The PDK used here is IHP SG13G2 with a modified .lib file: the timing, capacitance and power values were changed, while the .lef, .gds and wire RC files are unchanged. All results below are for the modified .lib, and differ from what the original PDK gives.

### src/rtl/branch_pkg.sv
// Shared types and constants for the branch-direction predictor.
package branch_pkg;

    localparam logic [6:0] B_TYPE = 7'b1100011;

    localparam logic [1:0] SNT = 2'b00;
    localparam logic [1:0] WNT = 2'b01;
    localparam logic [1:0] WT  = 2'b10;
    localparam logic [1:0] ST  = 2'b11;

    // Wide enough for the largest table; smaller tables zero-extend.
    localparam int IDX_MAX_W = 8;

    typedef struct packed {
        logic                 v;
        logic                 pred;
        logic [IDX_MAX_W-1:0] idx;
    } pred_stage_t;

    localparam pred_stage_t STAGE_CLR = '0;

endpackage

### src/rtl/sat_counter2.sv
// 2-bit saturating up/down counter step used on the training path.
module sat_counter2
    import branch_pkg::*;
(
    input  logic [1:0] i_ctr,
    input  logic       i_inc,
    output logic [1:0] o_ctr
);

    always_comb begin
        o_ctr = i_ctr;
        if (i_inc) begin
            if (i_ctr != ST) o_ctr = i_ctr + 2'd1;
        end else begin
            if (i_ctr != SNT) o_ctr = i_ctr - 2'd1;
        end
    end

endmodule

### src/rtl/branch_predictor.sv
// 2-bit counter branch predictor with prediction carried IF/ID -> ID/EX -> EX/MEM
// and retire-time training plus saturating branch / mispredict statistics.
module branch_predictor
    import branch_pkg::*;
#(
    parameter int ENTRIES = 16,
    parameter int IDX_W   = $clog2(ENTRIES)
) (
    input  logic        clk,
    input  logic        rst_n,
    input  logic [31:0] if_pc,
    input  logic        if_valid,
    input  logic        stall,
    input  logic        flush,
    input  logic [6:0]  res_opcode,
    input  logic        res_taken,
    input  logic        stat_clr,
    output logic        predict_taken,
    output logic        pred_ex_mem,
    output logic        mispredict,
    output logic [15:0] branch_cnt,
    output logic [15:0] miss_cnt
);

    logic [1:0]           r_ctr [ENTRIES];
    pred_stage_t          r_id;
    pred_stage_t          r_ex;
    pred_stage_t          r_em;
    logic [15:0]          r_branch_cnt;
    logic [15:0]          r_miss_cnt;

    logic [IDX_W-1:0]     w_if_idx;
    logic [IDX_MAX_W-1:0] w_if_idx_ext;
    logic                 w_pred;
    logic                 w_retire;
    logic                 w_mispredict;
    logic [1:0]           w_em_ctr;
    logic [1:0]           w_em_ctr_nxt;
    logic                 w_unused_pc;

    assign w_if_idx     = if_pc[IDX_W+1:2];
    assign w_if_idx_ext = IDX_MAX_W'(w_if_idx);
    assign w_unused_pc  = ^{if_pc[31:IDX_W+2], if_pc[1:0]};

    // Table read is the registered value: no bypass from the retire path.
    assign w_pred = if_valid & r_ctr[w_if_idx][1];

    assign w_retire     = r_em.v & (res_opcode == B_TYPE) & ~stall;
    assign w_mispredict = w_retire & (r_em.pred != res_taken);

    always_comb begin
        w_em_ctr = WNT;
        for (int i = 0; i < ENTRIES; i++) begin
            if (r_em.idx == IDX_MAX_W'(i)) w_em_ctr = r_ctr[i];
        end
    end

    sat_counter2 u_sat (
        .i_ctr (w_em_ctr),
        .i_inc (res_taken),
        .o_ctr (w_em_ctr_nxt)
    );

    always_ff @(posedge clk or negedge rst_n) begin
        if (!rst_n) begin
            for (int i = 0; i < ENTRIES; i++) r_ctr[i] <= WNT;
        end else if (w_retire) begin
            for (int i = 0; i < ENTRIES; i++) begin
                if (r_em.idx == IDX_MAX_W'(i)) r_ctr[i] <= w_em_ctr_nxt;
            end
        end
    end

    always_ff @(posedge clk or negedge rst_n) begin
        if (!rst_n) begin
            r_id <= STAGE_CLR;
            r_ex <= STAGE_CLR;
            r_em <= STAGE_CLR;
        end else if (flush) begin
            r_id <= STAGE_CLR;
            r_ex <= STAGE_CLR;
            r_em <= STAGE_CLR;
        end else if (!stall) begin
            r_id <= '{v: if_valid, pred: w_pred, idx: w_if_idx_ext};
            r_ex <= r_id;
            r_em <= r_ex;
        end
    end

    always_ff @(posedge clk or negedge rst_n) begin
        if (!rst_n) begin
            r_branch_cnt <= '0;
            r_miss_cnt   <= '0;
        end else if (stat_clr) begin
            r_branch_cnt <= '0;
            r_miss_cnt   <= '0;
        end else if (w_retire) begin
            if (r_branch_cnt != 16'hFFFF) r_branch_cnt <= r_branch_cnt + 16'd1;
            if (w_mispredict && r_miss_cnt != 16'hFFFF) r_miss_cnt <= r_miss_cnt + 16'd1;
        end
    end

    assign predict_taken = w_pred;
    assign pred_ex_mem   = r_em.v & r_em.pred;
    assign mispredict    = w_mispredict;
    assign branch_cnt    = r_branch_cnt;
    assign miss_cnt      = r_miss_cnt;

endmodule

### config.mk
export PLATFORM = ihp-sg13g2
export DESIGN_NAME = branch_predictor
export DESIGN_NICKNAME = d
export VERILOG_FILES = /design/src/rtl/branch_pkg.sv /design/src/rtl/sat_counter2.sv /design/src/rtl/branch_predictor.sv
export SDC_FILE = /design/constraint.sdc
export NUM_CORES = 1
export LEC_CHECK = 0
export BUFFER_PORTS_ARGS = -buffer_cell sg13g2_buf_2
export CORE_ASPECT_RATIO = 0.7
export CORE_MARGIN = 20
export CORE_UTILIZATION = 52
export CTS_CLUSTER_DIAMETER = 40
export DETAILED_ROUTE_END_ITERATION = 8
export GPL_ROUTABILITY_DRIVEN = 1
export GPL_TIMING_DRIVEN = 0
export LIB_FILES = /design/modified/sg13g2_stdcell_typ_1p20V_25C.lib
export PLACE_DENSITY = 0.79
export SLEW_MARGIN = 20
export SYNTH_ARGS = -nofsm -noshare
export SYNTH_HDL_FRONTEND = slang
export SYNTH_SLANG_ARGS = --single-unit
### constraint.sdc
create_clock -name clk -period 1.09 [get_ports clk]
set_clock_uncertainty 0.05 [all_clocks]
set_input_delay 0.1635 -clock clk [delete_from_list [all_inputs] [get_ports clk]]
set_output_delay 0.1635 -clock clk [all_outputs]
set_load 0.005 [all_outputs]
### ihp-sg13g2_excerpts/config.mk
# From ihp-sg13g2/config.mk (excerpt)
# The design's config.mk overrides what is set with ?=.
export DONT_USE_CELLS += \
sg13g2_lgcp_1 \
sg13g2_sighold \
sg13g2_slgcp_1 \
sg13g2_dfrbp_2
export CORE_MARGIN ?= 17.5
export PLACE_DENSITY ?= 0.65
export MIN_ROUTING_LAYER    ?= Metal2
export MAX_ROUTING_LAYER    ?= Metal5
### ihp-sg13g2_excerpts/tech.lef
# From ihp-sg13g2/lef/sg13g2_tech.lef (excerpt)
LAYER Metal1
  TYPE ROUTING ;
  DIRECTION HORIZONTAL ;
  PITCH 0.42 ;
  WIDTH 0.16 ;
END Metal1
LAYER Metal2
  TYPE ROUTING ;
  DIRECTION VERTICAL ;
  PITCH 0.48 ;
  WIDTH 0.20 ;
END Metal2
LAYER Metal3
  TYPE ROUTING ;
  DIRECTION HORIZONTAL ;
  PITCH 0.42 ;
  WIDTH 0.20 ;
END Metal3
LAYER Metal4
  TYPE ROUTING ;
  DIRECTION VERTICAL ;
  PITCH 0.48 ;
  WIDTH 0.20 ;
END Metal4
LAYER Metal5
  TYPE ROUTING ;
  DIRECTION HORIZONTAL ;
  PITCH 0.42 ;
  WIDTH 0.20 ;
END Metal5
# From ihp-sg13g2/lef/sg13g2_stdcell.lef (excerpt)
SITE CoreSite
  CLASS CORE ;
  SIZE 0.48 BY 3.78 ;
END CoreSite
### ihp-sg13g2_excerpts/setRC.tcl
# From ihp-sg13g2/setRC.tcl (excerpt)
# kohm/um and pF/um, for estimates until the routed wires are extracted.
set_layer_rc -layer Metal2 -resistance 2.53519E-03 -capacitance 1.69121E-04
set_layer_rc -layer Metal3 -resistance 1.54329E-03 -capacitance 1.82832E-04
set_layer_rc -layer Metal4 -resistance 6.31424E-04 -capacitance 1.66454E-04
set_layer_rc -layer Metal5 -resistance 6.84051E-04 -capacitance 8.57431E-05
set_wire_rc -signal -resistance 2.07259E-03 -capacitance 1.73072E-04
set_wire_rc -clock -resistance 2.48603E-03 -capacitance 1.44812E-04
### ihp-sg13g2_excerpts/modified/cells.lib
/* modified .lib: these are not the original PDK's values */
/* Excerpt of the modified library that the flow read. It holds, for a selection of cell families,
   the type with the most total area after synthesis of the first run. It also covers part of the
   worst setup path after synthesis of the first run. Some of that path's arcs have their delay
   table, with only the index points near the path's slews and loads. Of an arc's conditions, only
   those that set its delay on the path are kept. Further tables are examples, with their first few
   index points only. Other cells, attributes and tables are omitted. */
/* /design/modified/sg13g2_stdcell_typ_1p20V_25C.lib (modified) */
library (sg13g2_stdcell_typ_1p20V_25C) {
  delay_model : table_lookup;
  capacitive_load_unit (1,pf);
  leakage_power_unit : "1pW";
  time_unit : "1ns";
  voltage_unit : "1V";
  nom_voltage : 1.2;
  power_lut_template (POWER_7x7ds1) {
    variable_1 : input_transition_time;
    variable_2 : total_output_net_capacitance;
  }
  lu_table_template (TIMING_DELAY_7x7ds1) {
    variable_1 : input_net_transition;
    variable_2 : total_output_net_capacitance;
  }
  power_lut_template (passive_POWER_7x1ds1) {
    variable_1 : input_transition_time;
  }
  cell (sg13g2_a21oi_1) {
    area : 9.072;
    cell_leakage_power : 61.8176;
    pin (Y) {
      direction : "output";
      function : "!((A1*A2)+B1)";
      max_capacitance : 0.3;
      timing () {
        related_pin : "A1";
        timing_sense : negative_unate;
        timing_type : combinational;
        cell_rise (TIMING_DELAY_7x7ds1) {
          index_1 ("0.0186, 0.0966");
          index_2 ("0.001, 0.0234, 0.039");
          values ( \
            "0.0333062, 0.126879, 0.190803", \
            "0.0515799, 0.149925, 0.214149" \
          );
        }
      }
    }
    pin (A1) {
      direction : "input";
      capacitance : 0.00328517;
    }
    pin (A2) {
      direction : "input";
      capacitance : 0.00332394;
    }
    pin (B1) {
      direction : "input";
      capacitance : 0.00313734;
    }
  }
  cell (sg13g2_and2_1) {
    area : 9.072;
    cell_leakage_power : 96.327;
    pin (X) {
      direction : "output";
      function : "(A*B)";
      max_capacitance : 0.3;
      timing () {
        related_pin : "A";
        timing_sense : positive_unate;
        timing_type : combinational;
        cell_rise (TIMING_DELAY_7x7ds1) {
          index_1 ("0.0186, 0.0966, 0.174");
          index_2 ("0.001, 0.0234");
          values ( \
            "0.0391155, 0.0796984", \
            "0.0581074, 0.0992645", \
            "0.0705705, 0.112215" \
          );
        }
      }
    }
    pin (A) {
      direction : "input";
      capacitance : 0.00223745;
    }
    pin (B) {
      direction : "input";
      capacitance : 0.00223179;
    }
  }
  cell (sg13g2_buf_1) {
    area : 7.2576;
    cell_leakage_power : 98.1821;
    pin (X) {
      direction : "output";
      function : "A";
      max_capacitance : 0.3;
    }
    pin (A) {
      direction : "input";
      capacitance : 0.00276134;
    }
  }
  cell (sg13g2_buf_8) {
    area : 23.5872;
    pin (X) {
      direction : "output";
      function : "A";
      max_capacitance : 2.4;
      timing () {
        related_pin : "A";
        timing_sense : positive_unate;
        timing_type : combinational;
        cell_fall (TIMING_DELAY_7x7ds1) {
          index_1 ("0.0186, 0.0966");
          index_2 ("0.001, 0.1872");
          values ( \
            "0.0624104, 0.127298", \
            "0.099196, 0.165281" \
          );
        }
      }
    }
    pin (A) {
      direction : "input";
      capacitance : 0.0104503;
    }
  }
  cell (sg13g2_dfrbpq_1) {
    area : 48.9888;
    cell_leakage_power : 342.046;
    pin (Q) {
      direction : "output";
      function : "IQ";
      max_capacitance : 0.3;
      timing () {
        related_pin : "CLK";
        timing_sense : non_unate;
        timing_type : rising_edge;
        cell_rise (TIMING_DELAY_7x7ds1) {
          index_1 ("0.0186, 0.0966, 0.174");
          index_2 ("0.001, 0.0234, 0.039");
          values ( \
            "0.0875347, 0.124071, 0.148328", \
            "0.108574, 0.145433, 0.169755", \
            "0.122949, 0.15974, 0.184056" \
          );
        }
      }
    }
    pin (CLK) {
      direction : "input";
      capacitance : 0.00232653;
      internal_power () {
        rise_power (passive_POWER_7x1ds1) {
          index_1 ("0.0186, 0.0966, 0.174");
          values ( \
            "0.00872697, 0.0084218, 0.00844265" \
          );
        }
      }
    }
    pin (D) {
      direction : "input";
      capacitance : 0.00119248;
    }
    pin (RESET_B) {
      direction : "input";
      capacitance : 0.00427279;
    }
    ff (IQ,IQN) {
      clear : "RESET_B'";
      clocked_on : "CLK";
      next_state : "D";
    }
  }
  cell (sg13g2_inv_1) {
    area : 5.4432;
    cell_leakage_power : 56.0728;
    pin (Y) {
      direction : "output";
      function : "!(A)";
      max_capacitance : 0.3;
      timing () {
        related_pin : "A";
        timing_sense : negative_unate;
        timing_type : combinational;
        cell_rise (TIMING_DELAY_7x7ds1) {
          index_1 ("0.0186, 0.0966");
          index_2 ("0.001, 0.0234");
          values ( \
            "0.0146009, 0.0602768", \
            "0.0282817, 0.0904391" \
          );
        }
      }
    }
    pin (A) {
      direction : "input";
      capacitance : 0.00321154;
    }
  }
  cell (sg13g2_mux4_1) {
    area : 38.1024;
    cell_leakage_power : 246.437;
    pin (X) {
      direction : "output";
      function : "(A0*(!S0*!S1))+(A1*(S0*!S1))+(A2*(!S0*S1))+(A3*(S0*S1))";
      max_capacitance : 0.3;
      timing () {
        related_pin : "A0";
        timing_sense : positive_unate;
        timing_type : combinational;
        cell_rise (TIMING_DELAY_7x7ds1) {
          index_1 ("0.0186, 0.0966");
          index_2 ("0.001, 0.0234");
          values ( \
            "0.137493, 0.217175", \
            "0.170446, 0.250263" \
          );
        }
      }
    }
    pin (A0) {
      direction : "input";
      capacitance : 0.00331106;
    }
    pin (A1) {
      direction : "input";
      capacitance : 0.00328409;
    }
    pin (A2) {
      direction : "input";
      capacitance : 0.00330945;
    }
    pin (A3) {
      direction : "input";
      capacitance : 0.00338294;
    }
    pin (S0) {
      direction : "input";
      capacitance : 0.00981605;
    }
    pin (S1) {
      direction : "input";
      capacitance : 0.00597148;
    }
  }
  cell (sg13g2_nand2_1) {
    area : 7.2576;
    cell_leakage_power : 47.9349;
    pin (Y) {
      direction : "output";
      function : "!(A*B)";
      max_capacitance : 0.3;
      internal_power () {
        related_pin : "B";
        rise_power (POWER_7x7ds1) {
          index_1 ("0.0186, 0.0966");
          index_2 ("0.001, 0.0234, 0.039");
          values ( \
            "0.00136189, 0.00146489, 0.00144766", \
            "0.00125538, 0.00136985, 0.00137348" \
          );
        }
      }
    }
    pin (A) {
      direction : "input";
      capacitance : 0.00291479;
    }
    pin (B) {
      direction : "input";
      capacitance : 0.0030079;
    }
  }
  cell (sg13g2_nand4_1) {
    area : 10.8864;
    pin (Y) {
      direction : "output";
      function : "!(A*B*C*D)";
      max_capacitance : 0.3;
      timing () {
        related_pin : "D";
        timing_sense : negative_unate;
        timing_type : combinational;
        cell_fall (TIMING_DELAY_7x7ds1) {
          index_1 ("0.0186, 0.0966, 0.174");
          index_2 ("0.001, 0.0234");
          values ( \
            "0.0771494, 0.242628", \
            "0.101178, 0.269686", \
            "0.117645, 0.291495" \
          );
        }
      }
    }
    pin (A) {
      direction : "input";
      capacitance : 0.00289974;
    }
    pin (B) {
      direction : "input";
      capacitance : 0.00304044;
    }
    pin (C) {
      direction : "input";
      capacitance : 0.00305936;
    }
    pin (D) {
      direction : "input";
      capacitance : 0.00302933;
    }
  }
  cell (sg13g2_nor2_1) {
    area : 7.2576;
    cell_leakage_power : 39.8033;
    pin (Y) {
      direction : "output";
      function : "!(A+B)";
      max_capacitance : 0.3;
    }
    pin (A) {
      direction : "input";
      capacitance : 0.00331434;
    }
    pin (B) {
      direction : "input";
      capacitance : 0.00318178;
    }
  }
  cell (sg13g2_nor4_2) {
    area : 21.7728;
    pin (Y) {
      direction : "output";
      function : "!(A+B+C+D)";
      max_capacitance : 0.6;
      timing () {
        related_pin : "A";
        timing_sense : negative_unate;
        timing_type : combinational;
        cell_rise (TIMING_DELAY_7x7ds1) {
          index_1 ("0.0186, 0.0966, 0.174");
          index_2 ("0.001, 0.0468");
          values ( \
            "0.0778428, 0.27028", \
            "0.095662, 0.288484", \
            "0.10732, 0.302158" \
          );
        }
      }
    }
    pin (A) {
      direction : "input";
      capacitance : 0.00627718;
    }
    pin (B) {
      direction : "input";
      capacitance : 0.0062317;
    }
    pin (C) {
      direction : "input";
      capacitance : 0.00618255;
    }
    pin (D) {
      direction : "input";
      capacitance : 0.00603203;
    }
  }
  cell (sg13g2_o21ai_1) {
    area : 9.072;
    cell_leakage_power : 86.1152;
    pin (Y) {
      direction : "output";
      function : "!((A1+A2)*B1)";
      max_capacitance : 0.3;
      timing () {
        related_pin : "A1";
        timing_sense : negative_unate;
        timing_type : combinational;
        cell_rise (TIMING_DELAY_7x7ds1) {
          index_1 ("0.0186, 0.0966");
          index_2 ("0.001, 0.0234, 0.039");
          values ( \
            "0.0427786, 0.143121, 0.21183", \
            "0.0610229, 0.16386, 0.23275" \
          );
        }
      }
      internal_power () {
        related_pin : "B1";
        rise_power (POWER_7x7ds1) {
          index_1 ("0.0186, 0.0966, 0.174");
          index_2 ("0.001, 0.0234");
          values ( \
            "0.00103568, 0.00134975", \
            "0.000941892, 0.00120541", \
            "0.00103257, 0.00111695" \
          );
        }
      }
    }
    pin (A1) {
      direction : "input";
      capacitance : 0.00350641;
    }
    pin (A2) {
      direction : "input";
      capacitance : 0.00347422;
    }
    pin (B1) {
      direction : "input";
      capacitance : 0.00333802;
    }
  }
  cell (sg13g2_or4_1) {
    area : 14.5152;
    cell_leakage_power : 90.5996;
    pin (X) {
      direction : "output";
      function : "(A+B+C+D)";
      max_capacitance : 0.3;
      timing () {
        related_pin : "D";
        timing_sense : positive_unate;
        timing_type : combinational;
        cell_fall (TIMING_DELAY_7x7ds1) {
          index_1 ("0.0186, 0.0966, 0.174");
          index_2 ("0.001, 0.0234");
          values ( \
            "0.0985019, 0.159207", \
            "0.116603, 0.177556", \
            "0.133384, 0.194616" \
          );
        }
      }
    }
    pin (A) {
      direction : "input";
      capacitance : 0.00297603;
    }
    pin (B) {
      direction : "input";
      capacitance : 0.00287172;
    }
    pin (C) {
      direction : "input";
      capacitance : 0.00283405;
    }
    pin (D) {
      direction : "input";
      capacitance : 0.00273963;
    }
  }
  cell (sg13g2_xor2_1) {
    area : 14.5152;
    cell_leakage_power : 138.613;
    pin (X) {
      direction : "output";
      function : "(A^B)";
      max_capacitance : 0.3;
      timing () {
        related_pin : "B";
        timing_sense : positive_unate;
        timing_type : combinational;
        when : "!A";
        cell_fall (TIMING_DELAY_7x7ds1) {
          index_1 ("0.0186, 0.0966");
          index_2 ("0.001, 0.0234");
          values ( \
            "0.0777259, 0.136201", \
            "0.107691, 0.167553" \
          );
        }
      }
    }
    pin (A) {
      direction : "input";
      capacitance : 0.00591763;
    }
    pin (B) {
      direction : "input";
      capacitance : 0.00528968;
    }
  }
}
# results with the modified .lib
## Use of the excerpt's cells after synthesis of the first run

Cells by type:

| cell type | count | area (um^2) |
|---|---|---|
| dfrbpq_1 | 82 | 4017.1 |
| o21ai_1 | 63 | 571.5 |
| nand2_1 | 75 | 544.3 |
| nor2_1 | 52 | 377.4 |
| mux4_1 | 8 | 304.8 |
| xor2_1 | 16 | 232.2 |
| a21oi_1 | 24 | 217.7 |
| buf_1 | 20 | 145.2 |
| and2_1 | 14 | 127.0 |
| buf_8 | 5 | 117.9 |
| nand4_1 | 8 | 87.1 |
| inv_1 | 9 | 49.0 |
| nor4_2 | 1 | 21.8 |
| or4_1 | 1 | 14.5 |
| other types (20) | 125 | 1435.2 |
| all cells | 503 | 8262.7 |

## Worst setup path after synthesis of the first run, arc by arc

Ideal clock, no wire load.

- Path type: input to register
- Input arrival: 0.1635 ns

Arcs:

| cell type | pins | edges | slew at the input (ns) | load capacitance (pF) | cell delay (ns) | arrival at the output (ns) |
|---|---|---|---|---|---|---|
| buf_8 | A->X | fall->fall | 0.0000 | 0.0238 | 0.0616 | 0.2250 |
| nand3b_1 | A_N->Y | fall->fall | 0.0236 | 0.0056 | 0.0991 | 0.3241 |
| or4_1 | D->X | fall->fall | 0.0688 | 0.0074 | 0.1274 | 0.4515 |
| buf_4 | A->X | fall->fall | 0.0392 | 0.0375 | 0.0968 | 0.5483 |
| nor4_2 | A->Y | fall->rise | 0.0430 | 0.0147 | 0.1409 | 0.6892 |
| nand4_1 | D->Y | rise->fall | 0.1334 | 0.0052 | 0.1411 | 0.8304 |
| xor2_1 | B->X | fall->fall | 0.0930 | 0.0031 | 0.1119 | 0.9423 |
| nor2_1 | B->Y | fall->rise | 0.0503 | 0.0012 | 0.0321 | 0.9744 |

- Arrival: 0.9744 ns
- Data required time: 0.9739 ns
- Path slack: -0.0005 ns

# results with the modified .lib
==> impl_summary.md, run 1 <==
Worst setup path
Data on the critical path is required at its endpoint by 1.29 ns. The critical path contains buffers and inverters numbering 6 combined. The worst stage delay on the critical path is 0.24 ns. The cell with the biggest individual delay on the critical path is sg13g2_mux4_1. The critical path launch point type is a flip-flop.

The maximum fanout encountered on the critical timing path is 8. Data on the critical path arrives at its endpoint at 1.48 ns. Walking the worst path, the cells encountered are buf_8 -> buf_16 -> mux4_1 -> nor2_2 -> nor2_2 -> a22oi_1 -> buf_4 -> buf_16 -> buf_16 -> buf_16 -> o21ai_1 -> o21ai_1. Across all register-to-register paths, the minimum setup slack is -0.18 ns. STA classifies the critical path endpoint as a flip-flop. The category of cells accounting for the largest share of critical-path delay is buffers and inverters. The setup path with the least slack is of type reg -> reg. The dominant cell type by count on the critical path is sg13g2_buf_16.

Global route
The total congestion overflow after global routing is 0. In the global route stage, overall resource usage came out at 9.53%. The first global-routing pass estimated 30200 um of wire. The via count of the first global-routing pass is 4290. The number of antenna violations at the first check in global routing came to 0. The largest net degree at the start of global routing is 17.

STA
For the pin with the worst max-slew slack, the measured transition is 0.294 ns. The worst pin sits at a relative slew slack of 88.3%. Across all setup checks in the final design, the least slack found is -0.185 ns. The final worst-path cycle share is 117%. For this run, the top clock speed supported by timing is 784 MHz. The post-route worst hold slack is 0.0306 ns. The number of max-fanout violations in the final report is 1.

Setup repair after global routing could not meet its margin everywhere. The final count of negative-setup-slack endpoints is 55. The summed negative setup slack over all endpoints is -5.82 ns. The clock period minus worst slack is 1.27 ns.

The final-report max-slew violation count was 0. The number of hold violations in the final report is 0.

Pwr
Dividing total power by cell area gives a power density of 573 mW/mm^2. Across the VDD grid, the largest voltage drop is 35800 uV. The cell leakage power is 251 nW. Summing internal, switching and leakage power gives 6.18 mW.

Floorplan
The region available for standard cell placement spans 0.0153 mm^2. The total I/O pin count is 81. The die covers 0.0277 mm^2.

The starting density of the core is 53.9%. For this floorplan the total number of well-tap instances is 0. In this run the horizontal extent of the chip is 191 um. The placement row count is 27. The vertical extent of the die is 145 um.

Synth
Yosys attributes the largest share of cell area to sg13g2_dfrbpq_1 49%, sg13g2_o21ai_1 6.9%, sg13g2_nand2_1 6.6%, sg13g2_nor2_1 4.6%, sg13g2_mux4_1 3.7%. After synthesis, the most frequently instantiated cells are 82 x sg13g2_dfrbpq_1, 75 x sg13g2_nand2_1, 63 x sg13g2_o21ai_1. The synthesized instance count is 503. The most used standard cell by instance count after synthesis is sg13g2_dfrbpq_1. The synthesized area divided by synthesized cell count is 16.4 um^2. The largest total area in the synthesized netlist belongs to sg13g2_dfrbpq_1.

The post-synthesis sequential area ratio is 48.6%. For this run, the number of Yosys warnings is 1. The count of state elements after synthesis is 82. The top cell type's share of synthesized area is 48.6%.

The number of nets in the synthesized netlist is 549. Synthesis instantiated 34 different standard cells from the library. The mapped netlist covers 0.00826 mm^2. In the synthesized netlist the dominant register cell turns out to be sg13g2_dfrbpq_1.

Routing
The routed design has 20500 um of wire. The via count of the routed design is 4441. The initial DRC count is 374. Before antenna repair, the detailed router went through 5 iterations. The routed length on Metal3 is 8770 um.

For this run, design rule violations remaining after detail routing come to 0. The Metal2 routed wirelength after detailed routing is 10200 um. After detailed routing, the number of vias per cell comes to 6.69. The routed length on Metal4 is 1420 um. Dividing the detail-routed wire length by the instance count gives 30.9 um.

The count of nets left with antenna violations once routing finished came out at 0.

Clock network
The clock net sink count is 82. CTS placed an instance of sg13g2_buf_8 at the clock tree root. The CTS buffer count is 17. The count of H-tree levels built during CTS is 4. At the later pin of the worst-skew pair, clock insertion delay measures 0.32 ns. No sink is reached through more buffers than the 2 on the longest clock path. TritonCTS built the clock tree. The clock-pin slew of the registers on the worst-case setup and hold paths is 0.03 ns.

Run
Across the run, the number of max-cap violations was 0.

Place
The final RePlAce weighted congestion is 0.494. The post-detailed-placement half-perimeter wirelength is 13400 um. The count of input and output buffers is 46.

Finish
Cells with a size suffix above 1 make up 23.3% of the layout. From synthesis to final layout, the design area changed by 30.6%. The number of nets in the final layout is 698. 0 antenna diodes ended up in the layout.

Run status
The checks that failed: fanout limit, setup timing. The flow ran to the end, but the final reports show violations.

Min path
The min-delay analysis places its worst path in the category in -> reg.
[per-stage QoR]
| step | std cells | area (um^2) | util (%) | setup slack, ns |
|---|---|---|---|---|
| CTS | 651 | 10500 | 68.7 | -0.211 |
| floorplan | 503 | 8260 | - | 0.0192 |
| global placement | 549 | 8680 | 56.6 | -0.250 |
| global route | 664 | 10800 | 70.4 | -0.245 |
| detailed placement | 587 | 8960 | 58.4 | -0.658 |
| finish | 664 | 10800 | 70.4 | -0.185 |
[where the power goes]
group / internal (mW) / switching, mW
combinational: 0.0921 / 0.154
sequential: 3.23 / 0.00830
clock: 1.62 / 1.07
total: 4.95 / 1.23
[cell usage in the layout (no fill, tap or decap), types with 3 or more instances in the layout]
cell	count
sg13g2_buf_8	18
sg13g2_xor2_1	16
sg13g2_a21oi_2	4
sg13g2_nor2_1	45
sg13g2_nand4_1	8
sg13g2_dfrbpq_2	9
sg13g2_nand2_2	11
sg13g2_buf_2	61
sg13g2_buf_4	5
sg13g2_mux4_1	8
sg13g2_nor2b_1	6
sg13g2_nand2_1	64
sg13g2_o21ai_1	63
sg13g2_and2_1	11
sg13g2_dlygate4sd3_1	7
sg13g2_xnor2_1	12
sg13g2_mux2_1	7
sg13g2_a221oi_1	5
sg13g2_dfrbpq_1	73
sg13g2_nor2_2	7
sg13g2_inv_1	9
sg13g2_nor3_1	3
sg13g2_nand2b_1	29
sg13g2_and3_1	6
sg13g2_and2_2	3
sg13g2_a21o_1	3
sg13g2_nor3_2	7
sg13g2_and4_1	4
sg13g2_a21oi_1	23
sg13g2_buf_16	22
sg13g2_buf_1	83
sg13g2_nand3_1	17
[worst min-delay path, cell delays in order]
cell,delay (ns)
sg13g2_buf_2,0.12
sg13g2_nand2b_1,0.06
sg13g2_a21oi_1,0.04
[layer usage]
layer	up-vias	GRT usage, %	part of all wire, %
Metal1	2096	-	-
Metal2	2093	23.8	50
Metal3	244	14.8	43
Metal4	8	0.610	6.9
Metal5	-	0	0.21
[state kept, by name (all words and copies together) (netlist names)]
| register | count |
|---|---|
| miss_cnt | 16 |
| r_ex | 6 |
| branch_cnt | 16 |
| r_ctr | 32 |
| r_id | 6 |
| r_em | 6 |
[area by class of cell]
cell class / instances / area, um^2
timing repair buffer: 136 / 1540
fill: 620 / 4540
buffer: 29 / 372
clock buffer: 31 / 851
multi-input combinational: 376 / 3940
sequential: 82 / 4030
inverter: 10 / 56.2
[repair_timing]
action,4_1_cts,5_1_grt
resized for setup,74,32
endpoints found under the setup margin,56,63
hold buffers,7,0
pin swaps,20,28
setup buffers,138,17
endpoints found under the hold margin,8,0
[logic make-up after synthesis]
logic type,share of synthesized area (%)
simple gates,24.1
compound gates,11.7
xor+xnor,4.92
flops,48.6
buf+inv,5.42
mux,5.23
[final timing paths]
kind | startpoint | end | depth (start not counted)
setup / recovery | r_em[0] | r_ctr[17] | 12
hold / removal | if_pc[4] | r_id[2] | 3
setup reg to reg | r_em[0] | r_ctr[17] | 12
hold reg to reg | r_ctr[26] | r_ctr[26] | 2
max in group asynchronous | rst_n | r_ctr[18] | 4
min in group asynchronous | rst_n | r_ctr[9] | 2
No activity file was read; power rests on OpenSTA's default activity.
==> inputs of run 2 (changes only) <==
Settings changed: CORE_UTILIZATION 52 to 51, PLACE_DENSITY 0.79 to 0.78, SYNTH_HIERARCHICAL set to 1.
# results with the modified .lib
==> run 2 against run 1 <==
Against the previous run: the flow still finishes with violations (fanout limit, setup timing); cell count fell by 5.0%; flip-flop and latch count did not move; die area fell by 2.0%; total power fell by 0.12%; non-clock buffer count fell by 5; cell area fell by 2.3%; wire length fell by 11%; synthesized area fell by 4.5%; synthesized cell count fell by 6.2%.
==> impl_summary.md, run 2 <==
STA
The final-report max-slew violation count is 0 (unchanged). The maximum frequency from static timing analysis came to 774 MHz (was 784 MHz). The summed negative setup slack over all endpoints is -5.79 ns (was -5.82 ns). The worst relative slew slack was 86.6% (was 88.3%). The final count of negative-setup-slack endpoints is 45 (was 55). The number of hold violations in the final report is 0 (unchanged). The actual slew at the worst max-slew pin came to 0.337 ns (was 0.294 ns). The clock period minus worst slack was 1.29 ns (was 1.27 ns). RSZ-0062 raised after global routing: true (unchanged).

The number of max-fanout violations in the final report is 1 (unchanged). The final worst-path setup slack is -0.202 ns (was -0.185 ns). The final worst-path cycle share was 119% (was 117%).

Routing
The average vias per placed instance is 6.50 (was 6.69). The routed length on Metal4 is 879 um (was 1420 um). The aggregate routed wire length is 18300 um (was 20500 um). The via count of the routed design is 4099 (was 4441). The detailed-router iteration count before antenna repair is 4 (was 5). The routed length on Metal3 came to 8120 um (was 8770 um). The detailed-route DRC error count is 0 (unchanged).

The initial DRC count was 318 (was 374). The number of nets still failing antenna checks after routing was 0 (unchanged). The Metal2 routed wirelength after detailed routing was 9260 um (was 10200 um). The average wire per cell in the routed design is 29.0 um (was 30.9 um).

Place
The post-detailed-placement half-perimeter wirelength is 12300 um (was 13400 um). The count of input and output buffers was 48 (was 46). The instance area after placement was 0.00876 mm^2 (was 0.00896 mm^2). The final RePlAce weighted congestion is 0.517 (was 0.494).

Global route
The total congestion overflow after global routing came to 0 (unchanged). The first-pass GRT wire length came to 27600 um (was 30200 um). The largest net degree at the start of global routing is 17 (unchanged).

The number of antenna violations at the first check in global routing was 0 (unchanged). The global router's overall resource usage was 8.70% (was 9.53%). The via count of the first global-routing pass came to 4117 (was 4290).

Pwr
The peak supply drop was 14500 uV (was 35800 uV). The sequential group share of total power came to 52.6% (was 52.4%). The power spent charging and discharging nets is 1.22 mW (was 1.23 mW). The proportion of power drawn by combinational gates is 4.1% (was 4.0%).

The cell leakage power is 229 nW (was 251 nW). The internal power of the cells came to 4.95 mW (about the same). The power share of the clock group was 43.3% (was 43.6%).

The total power divided by cell area is 586 mW/mm^2 (was 573 mW/mm^2). The switching part of the total power is 19.8% (was 20.0%).

Synth
The most used standard cell by instance count after synthesis is sg13g2_dfrbpq_1 (unchanged). The synthesized area divided by synthesized cell count is 16.7 um^2 (was 16.4 um^2). The post-synth net total came to 518 (was 549). The number of distinct standard cells referenced by the synthesized netlist was 30 (was 34). Most area-consuming cells after synthesis: sg13g2_dfrbpq_1 51%, sg13g2_mux2_1 7.6%, sg13g2_nand2_1 5.8%, sg13g2_a21oi_1 4.9%, sg13g2_o21ai_1 3.6% (was sg13g2_dfrbpq_1 49%, sg13g2_o21ai_1 6.9%, sg13g2_nand2_1 6.6%, sg13g2_nor2_1 4.6%, sg13g2_mux4_1 3.7%). The library cell with the largest summed area after synthesis is sg13g2_dfrbpq_1 (unchanged). The top cell type's share of synthesized area was 50.9% (was 48.6%). The predominant post-synthesis flop cell was sg13g2_dfrbpq_1 (unchanged). The post-synthesis instance area came to 0.00789 mm^2 (was 0.00826 mm^2). The count of state elements after synthesis is 82 (unchanged).

The number of warnings printed during yosys synthesis was 4 (was 1). The post-synthesis sequential area ratio is 50.9% (was 48.6%). The synthesized instance count came to 472 (was 503).

Leading cell types by count after synthesis: 82 x sg13g2_dfrbpq_1, 63 x sg13g2_nand2_1, 43 x sg13g2_a21oi_1 (was 82 x sg13g2_dfrbpq_1, 75 x sg13g2_nand2_1, 63 x sg13g2_o21ai_1).

Finish
The count of antenna diodes in the layout was 0 (unchanged). The final instance area is 0.0105 mm^2 (was 0.0108 mm^2). The flip-flop count of the largest register after layout was 32 (unchanged). The number of nets in the final layout came to 665 (was 698).

Commonest non-fill, non-tap cells in the layout: 77 x sg13g2_buf_1, 76 x sg13g2_dfrbpq_1, 62 x sg13g2_nand2_1 (was 83 x sg13g2_buf_1, 73 x sg13g2_dfrbpq_1, 64 x sg13g2_nand2_1). The largest register by flop count was r_ctr (unchanged). The fraction of final layout cells sized beyond drive strength 1 is 22.0% (was 23.3%). The area overhead of the layout relative to synthesis is 33.5% (was 30.6%).

The commonest non-fill, non-tap cell in the layout is sg13g2_buf_1 (unchanged).

Worst setup path
The critical path launch point type is a flip-flop (unchanged). The endpoint type of the worst setup path is a flip-flop (unchanged). The arrival time reported for the critical path endpoint is 1.49 ns (was 1.48 ns). The start of the worst register-to-register path is r_em[1] (was r_em[0]).

The maximum fanout encountered on the critical timing path is 8 (unchanged). The required time of the critical path is 1.29 ns (about the same). The class of the most critical setup path is reg -> reg (unchanged). The source of the critical timing path was r_em[1] (was r_em[0]).

Min path
The worst min-delay path category is in -> reg (unchanged). The startpoint of the tightest hold check path is if_pc[2] (was if_pc[4]).

Clock network
The count of H-tree levels built during CTS was 4 (unchanged). The maximum clock path buffer count was 2 (unchanged). The CTS tree is done (unchanged). The clock-pin slew of the registers on the worst-case setup and hold paths is 0.03 ns (about the same). The clock insertion delay at the later pin of the skew report is 0.32 ns (about the same). The root cell of the clock tree is sg13g2_buf_8 (unchanged). The CTS buffer count was 17 (unchanged).

The clock net sink count came to 82 (unchanged).

Run status
Violations in the final reports: fanout limit, setup timing (unchanged). Status: complete, but fails checks (unchanged).

Floorplan
The horizontal die dimension is 189 um (was 191 um). The placement row count is 26 (was 27). The vertical extent of the die came to 144 um (was 145 um). The core area was 0.0146 mm^2 (was 0.0153 mm^2). The die area is 0.0272 mm^2 (was 0.0277 mm^2). The total I/O pin count is 81 (unchanged). The starting density of the core is 54.2% (was 53.9%). The tap cell count is 0 (unchanged).

Run
The total of max-cap violations is 0 (unchanged).
## run 2: repair_timing
| item | CTS | global route |
|---|---|---|
| gates resized for setup | 53 | 36 |
| hold buffers | 7 | 0 |
| pin swaps | 18 | 43 |
| setup buffers | 31 | 16 |
| hold endpoints to repair | 6 | 0 |
| setup endpoints to repair | 46 | 63 |
## run 2: power groups by stage
stage | Sequential, mW | Clock (mW) | Combinational [mW]
after floorplan | 3.27 | 0 | 0.0953
after global placement | 3.28 | 0 | 0.170
after detailed placement | 3.27 | 0 | 0.197
after CTS | 3.24 | 2.70 | 0.237
after global routing | 3.25 | 2.81 | 0.276
final | 3.25 | 2.68 | 0.252
## run 2: routing by layer
layer,share of wire (%),up-vias,global-route usage (%)
Metal5,0.32,-,0
Metal4,4.8,6,0.178
Metal3,44,155,14.3
Metal2,51,1909,21.1
Metal1,-,2029,-
## run 2: critical path, cell delays in order, from the launching register on
cell	delay [ns]
sg13g2_dfrbpq_2	0.11
sg13g2_buf_8	0.07
sg13g2_buf_16	0.08
sg13g2_nor2_2	0.09
sg13g2_a21o_1	0.09
sg13g2_a21oi_1	0.04
sg13g2_a221oi_1	0.15
sg13g2_buf_2	0.13
sg13g2_a21oi_2	0.05
sg13g2_nor2_2	0.07
sg13g2_buf_8	0.10
sg13g2_buf_16	0.07
sg13g2_mux2_1	0.11
## run 2: path summary, 6_finish.rpt
check	to	slack, ns	depth (start not counted)
hold reg to reg	r_ctr[22]	0.12	2
hold / removal	r_id[0]	0.09	4
min in group asynchronous	r_ctr[19]	0.22	3
setup reg to reg	r_ctr[13]	-0.20	12
max in group asynchronous	r_ctr[30]	0.43	4
setup / recovery	r_ctr[13]	-0.20	12
## run 2: layout make-up
class / count / area [um^2]
Fill cell: 593 / 4040
Sequential cell: 82 / 4030
Multi-Input combinational cell: 339 / 3650
Timing Repair Buffer: 133 / 1490
Clock buffer: 31 / 851
Buffer: 27 / 419
Inverter: 19 / 103
## run 2: cells by family (layout without fill, tap and decap cells)
kind of cell	count (synthesis)	count (layout)	synth area share (%)
AOI/OAI and AO/OA	93	93	11.4
buffers and inverters	51	210	4.73
muxes	35	35	8.55
DFF	82	82	50.9
and+or+nand+nor	202	202	22.8
xor gates and xnor gates	9	9	1.65
## run 2: stage by stage
step | std cells | setup WS (ns) | power (mW) | hold slack, ns | utilization, %
2_1_floorplan | 472 | -0.0393 | 3.37 | 0.105 | -
6_report | 631 | -0.202 | 6.17 | 0.0917 | 72.3
4_1_cts | 624 | -0.233 | 6.18 | 0.0793 | 70.5
3_3_place_gp | 520 | -0.308 | 3.45 | 0.113 | 58.3
5_1_grt | 631 | -0.275 | 6.34 | 0.0894 | 72.3
3_5_place_dp | 556 | -0.735 | 3.47 | 0.115 | 60.1
==> inputs of run 3 (changes only) <==
Settings changed: BUFFER_PORTS_ARGS -buffer_cell sg13g2_buf_2 to -buffer_cell sg13g2_buf_1, PLACE_DENSITY 0.78 to 0.79.
# results with the modified .lib
==> run 3 against run 2 <==
Against the previous run: the run still ends with fanout limit, setup timing unresolved; via count grew 9.1%; critical endpoint is now r_ctr[26]; die area did not move; cell count is 1.4% higher.
==> impl_summary.md, run 3 (synthesis gave the netlist of run 2 again) <==
Run status
Status: complete, but fails checks (unchanged). Violations in the final reports: fanout limit, setup timing (unchanged).

STA
The number of hold violations in the final report is 0 (unchanged). The number of max-fanout violations in the final report is 1 (unchanged). The worst relative slew slack is 88.8% (was 86.6%). The final worst-path cycle share is 127% (was 119%). The clock period minus worst slack was 1.38 ns (was 1.29 ns). The actual slew at the worst max-slew pin is 0.281 ns (was 0.337 ns). The final worst-path setup slack is -0.289 ns (was -0.202 ns). The final count of negative-setup-slack endpoints is 40 (was 45). The post-route worst hold slack came to 0.0195 ns (was 0.0917 ns). The final-report max-slew violation count is 0 (unchanged). RSZ-0062 raised after global routing: true (unchanged). The maximum frequency from static timing analysis was 725 MHz (was 774 MHz).

Routing
The routed length on Metal3 was 8690 um (was 8120 um). The top routing layer in use is Metal5 (unchanged). The average vias per placed instance is 6.98 (was 6.50). The detailed-router iteration count before antenna repair is 4 (unchanged).

The number of nets still failing antenna checks after routing is 0 (unchanged). The Metal2 routed wirelength after detailed routing was 9790 um (was 9260 um). The average wire per cell in the routed design is 31.7 um (was 29.0 um). The initial DRC count is 467 (was 318). The via count of the routed design is 4470 (was 4099).

The aggregate routed wire length is 20300 um (was 18300 um). The routed length on Metal4 is 1740 um (was 879 um). The detailed-route DRC error count is 0 (unchanged).

Floorplan
The core area is 0.0146 mm^2 (unchanged). The vertical extent of the die was 144 um (unchanged). The starting density of the core is 54.2% (unchanged). The horizontal die dimension was 189 um (unchanged).

The die area is 0.0272 mm^2 (unchanged). The placement row count came to 26 (unchanged). The tap cell count was 0 (unchanged). The total I/O pin count is 81 (unchanged).

Min path
The worst min-delay path category is in -> reg (unchanged). The worst hold path stage count is 3 (was 4).

Finish
The fraction of final layout cells sized beyond drive strength 1 came to 15.9% (was 22.0%). Commonest non-fill, non-tap cells in the layout: 123 x sg13g2_buf_1, 75 x sg13g2_dfrbpq_1, 62 x sg13g2_nand2_1 (was 77 x sg13g2_buf_1, 76 x sg13g2_dfrbpq_1, 62 x sg13g2_nand2_1). The filler cell count in the final layout came to 599 (was 593). The final instance area is 0.0107 mm^2 (was 0.0105 mm^2). The count of antenna diodes in the layout is 0 (unchanged). The flip-flop count of the largest register after layout is 32 (unchanged).

The area overhead of the layout relative to synthesis is 35.1% (was 33.5%). The final design utilization is 73.2% (was 72.3%). The commonest non-fill, non-tap cell in the layout was sg13g2_buf_1 (unchanged). The number of nets in the final layout was 674 (was 665). The largest register by flop count is r_ctr (unchanged).

Clock network
The clock net sink count was 82 (unchanged). The clock insertion delay at the later pin of the skew report is 0.33 ns (was 0.32 ns). The clock-pin slew of the registers on the worst-case setup and hold paths is 0.03 ns (about the same). The maximum clock path buffer count is 2 (unchanged). The root cell of the clock tree is sg13g2_buf_8 (unchanged).

The CTS tree is done (unchanged). The count of H-tree levels built during CTS is 4 (unchanged). The CTS buffer count is 17 (unchanged).

Global route
The total congestion overflow after global routing is 0 (unchanged). The via count of the first global-routing pass is 4220 (was 4117). The number of antenna violations at the first check in global routing came to 0 (unchanged). The largest net degree at the start of global routing is 17 (unchanged). The first-pass GRT wire length came to 29400 um (was 27600 um). The global router's overall resource usage came to 9.37% (was 8.70%).

Worst setup path
The maximum fanout encountered on the critical timing path was 8 (unchanged). The required time of the critical path was 1.28 ns (was 1.29 ns). The arrival time reported for the critical path endpoint is 1.57 ns (was 1.49 ns). The endpoint type of the worst setup path is a flip-flop (unchanged).

The critical path launch point type is a flip-flop (unchanged). The class of the most critical setup path is reg -> reg (unchanged). The cell count of the worst reg-to-reg path was 13 (was 12).

Pwr
The power spent charging and discharging nets is 1.25 mW (was 1.22 mW). The power share of the clock group is 43.5% (was 43.3%). The total power consumption of the routed design is 6.21 mW (was 6.17 mW). The proportion of power drawn by combinational gates is 4.2% (was 4.1%). The internal power of the cells is 4.95 mW (about the same). The cell leakage power is 226 nW (was 229 nW). The switching part of the total power is 20.2% (was 19.8%). The total power divided by cell area is 582 mW/mm^2 (was 586 mW/mm^2). The sequential group share of total power is 52.3% (was 52.6%). The peak supply drop is 9350 uV (was 14500 uV).

Place
The worst setup timing slack at the placement stage is -0.683 ns (was -0.735 ns). The post-detailed-placement half-perimeter wirelength is 12900 um (was 12300 um). The final RePlAce weighted congestion is 0.509 (was 0.517). The count of input and output buffers is 48 (unchanged). The instance area after placement came to 0.00867 mm^2 (was 0.00876 mm^2).

Run
The total of max-cap violations is 0 (unchanged).
-- run 3: changes by cell type in the layout (fill, tap and decap cells not counted), sizes merged --
| cell | before | now |
|---|---|---|
| dlygate4sd3 | 7 | 6 |
| buf | 184 | 194 |
-- run 3: worst max-delay path: stages, from the launching register on --
cell and delay (ns):
sg13g2_dfrbpq_2 0.11, sg13g2_buf_16 0.08, sg13g2_buf_16 0.07, sg13g2_buf_16 0.07
sg13g2_or2_1 0.07, sg13g2_a22oi_1 0.08, sg13g2_o21ai_1 0.05, sg13g2_a221oi_1 0.17
sg13g2_buf_1 0.13, sg13g2_nand2b_1 0.06, sg13g2_a21o_2 0.12, sg13g2_buf_8 0.08
sg13g2_buf_16 0.07, sg13g2_o21ai_1 0.08
-- run 3: path summary, 6_finish.rpt --
kind	slack, ns	from	to
worst max-delay path	-0.29	r_em[0]	r_ctr[26]
worst min-delay path	0.02	if_pc[3]	r_id[1]
worst max register to register	-0.29	r_em[0]	r_ctr[26]
worst min register to register	0.12	r_ctr[6]	r_ctr[6]
max in group asynchronous	0.19	rst_n	r_ctr[18]
min in group asynchronous	0.29	rst_n	branch_cnt[14]
-- run 3: power groups by stage --
stage | combinational, mW | sequential, mW | clock, mW
3_5_place_dp | 0.194 | 3.27 | 0
4_1_cts | 0.241 | 3.24 | 2.69
3_3_place_gp | 0.164 | 3.28 | 0
6_report | 0.259 | 3.25 | 2.70
5_1_grt | 0.278 | 3.25 | 2.82
2_1_floorplan | 0.0953 | 3.27 | 0
-- run 3: per-stage QoR --
step                      instances  TNS, ns
after global placement          520   -74.14
after detailed placement        555   -27.50
after global routing            640   -11.48
after CTS                       626    -6.43
final                           640    -7.88
after floorplan                 472  -0.0393
-- run 3: timing repair --
action	CTS	global route
gates resized for setup	63	36
hold buffers	6	0
pin swaps	28	27
hold endpoints to repair	5	0
endpoints found under the setup margin	51	65
setup buffers	36	17
-- run 3: cell type report --
| cell class | instances | area, um^2 | area share, % |
|---|---|---|---|
| Timing Repair Buffer | 139 | 1530 | 14.4 |
| Sequential cell | 82 | 4030 | 37.8 |
| Multi-Input combinational cell | 339 | 3620 | 34.0 |
| Buffer | 30 | 526 | 4.93 |
| Clock buffer | 31 | 851 | 7.98 |
| Inverter | 19 | 103 | 0.969 |
-- run 3: routing by layer --
layer   global-route usage [%]  vias up
Metal2                    23.2     2107
Metal1                       -     2057
Metal5                  0.0382        -
Metal3                    14.7      295
Metal4                   0.519       11
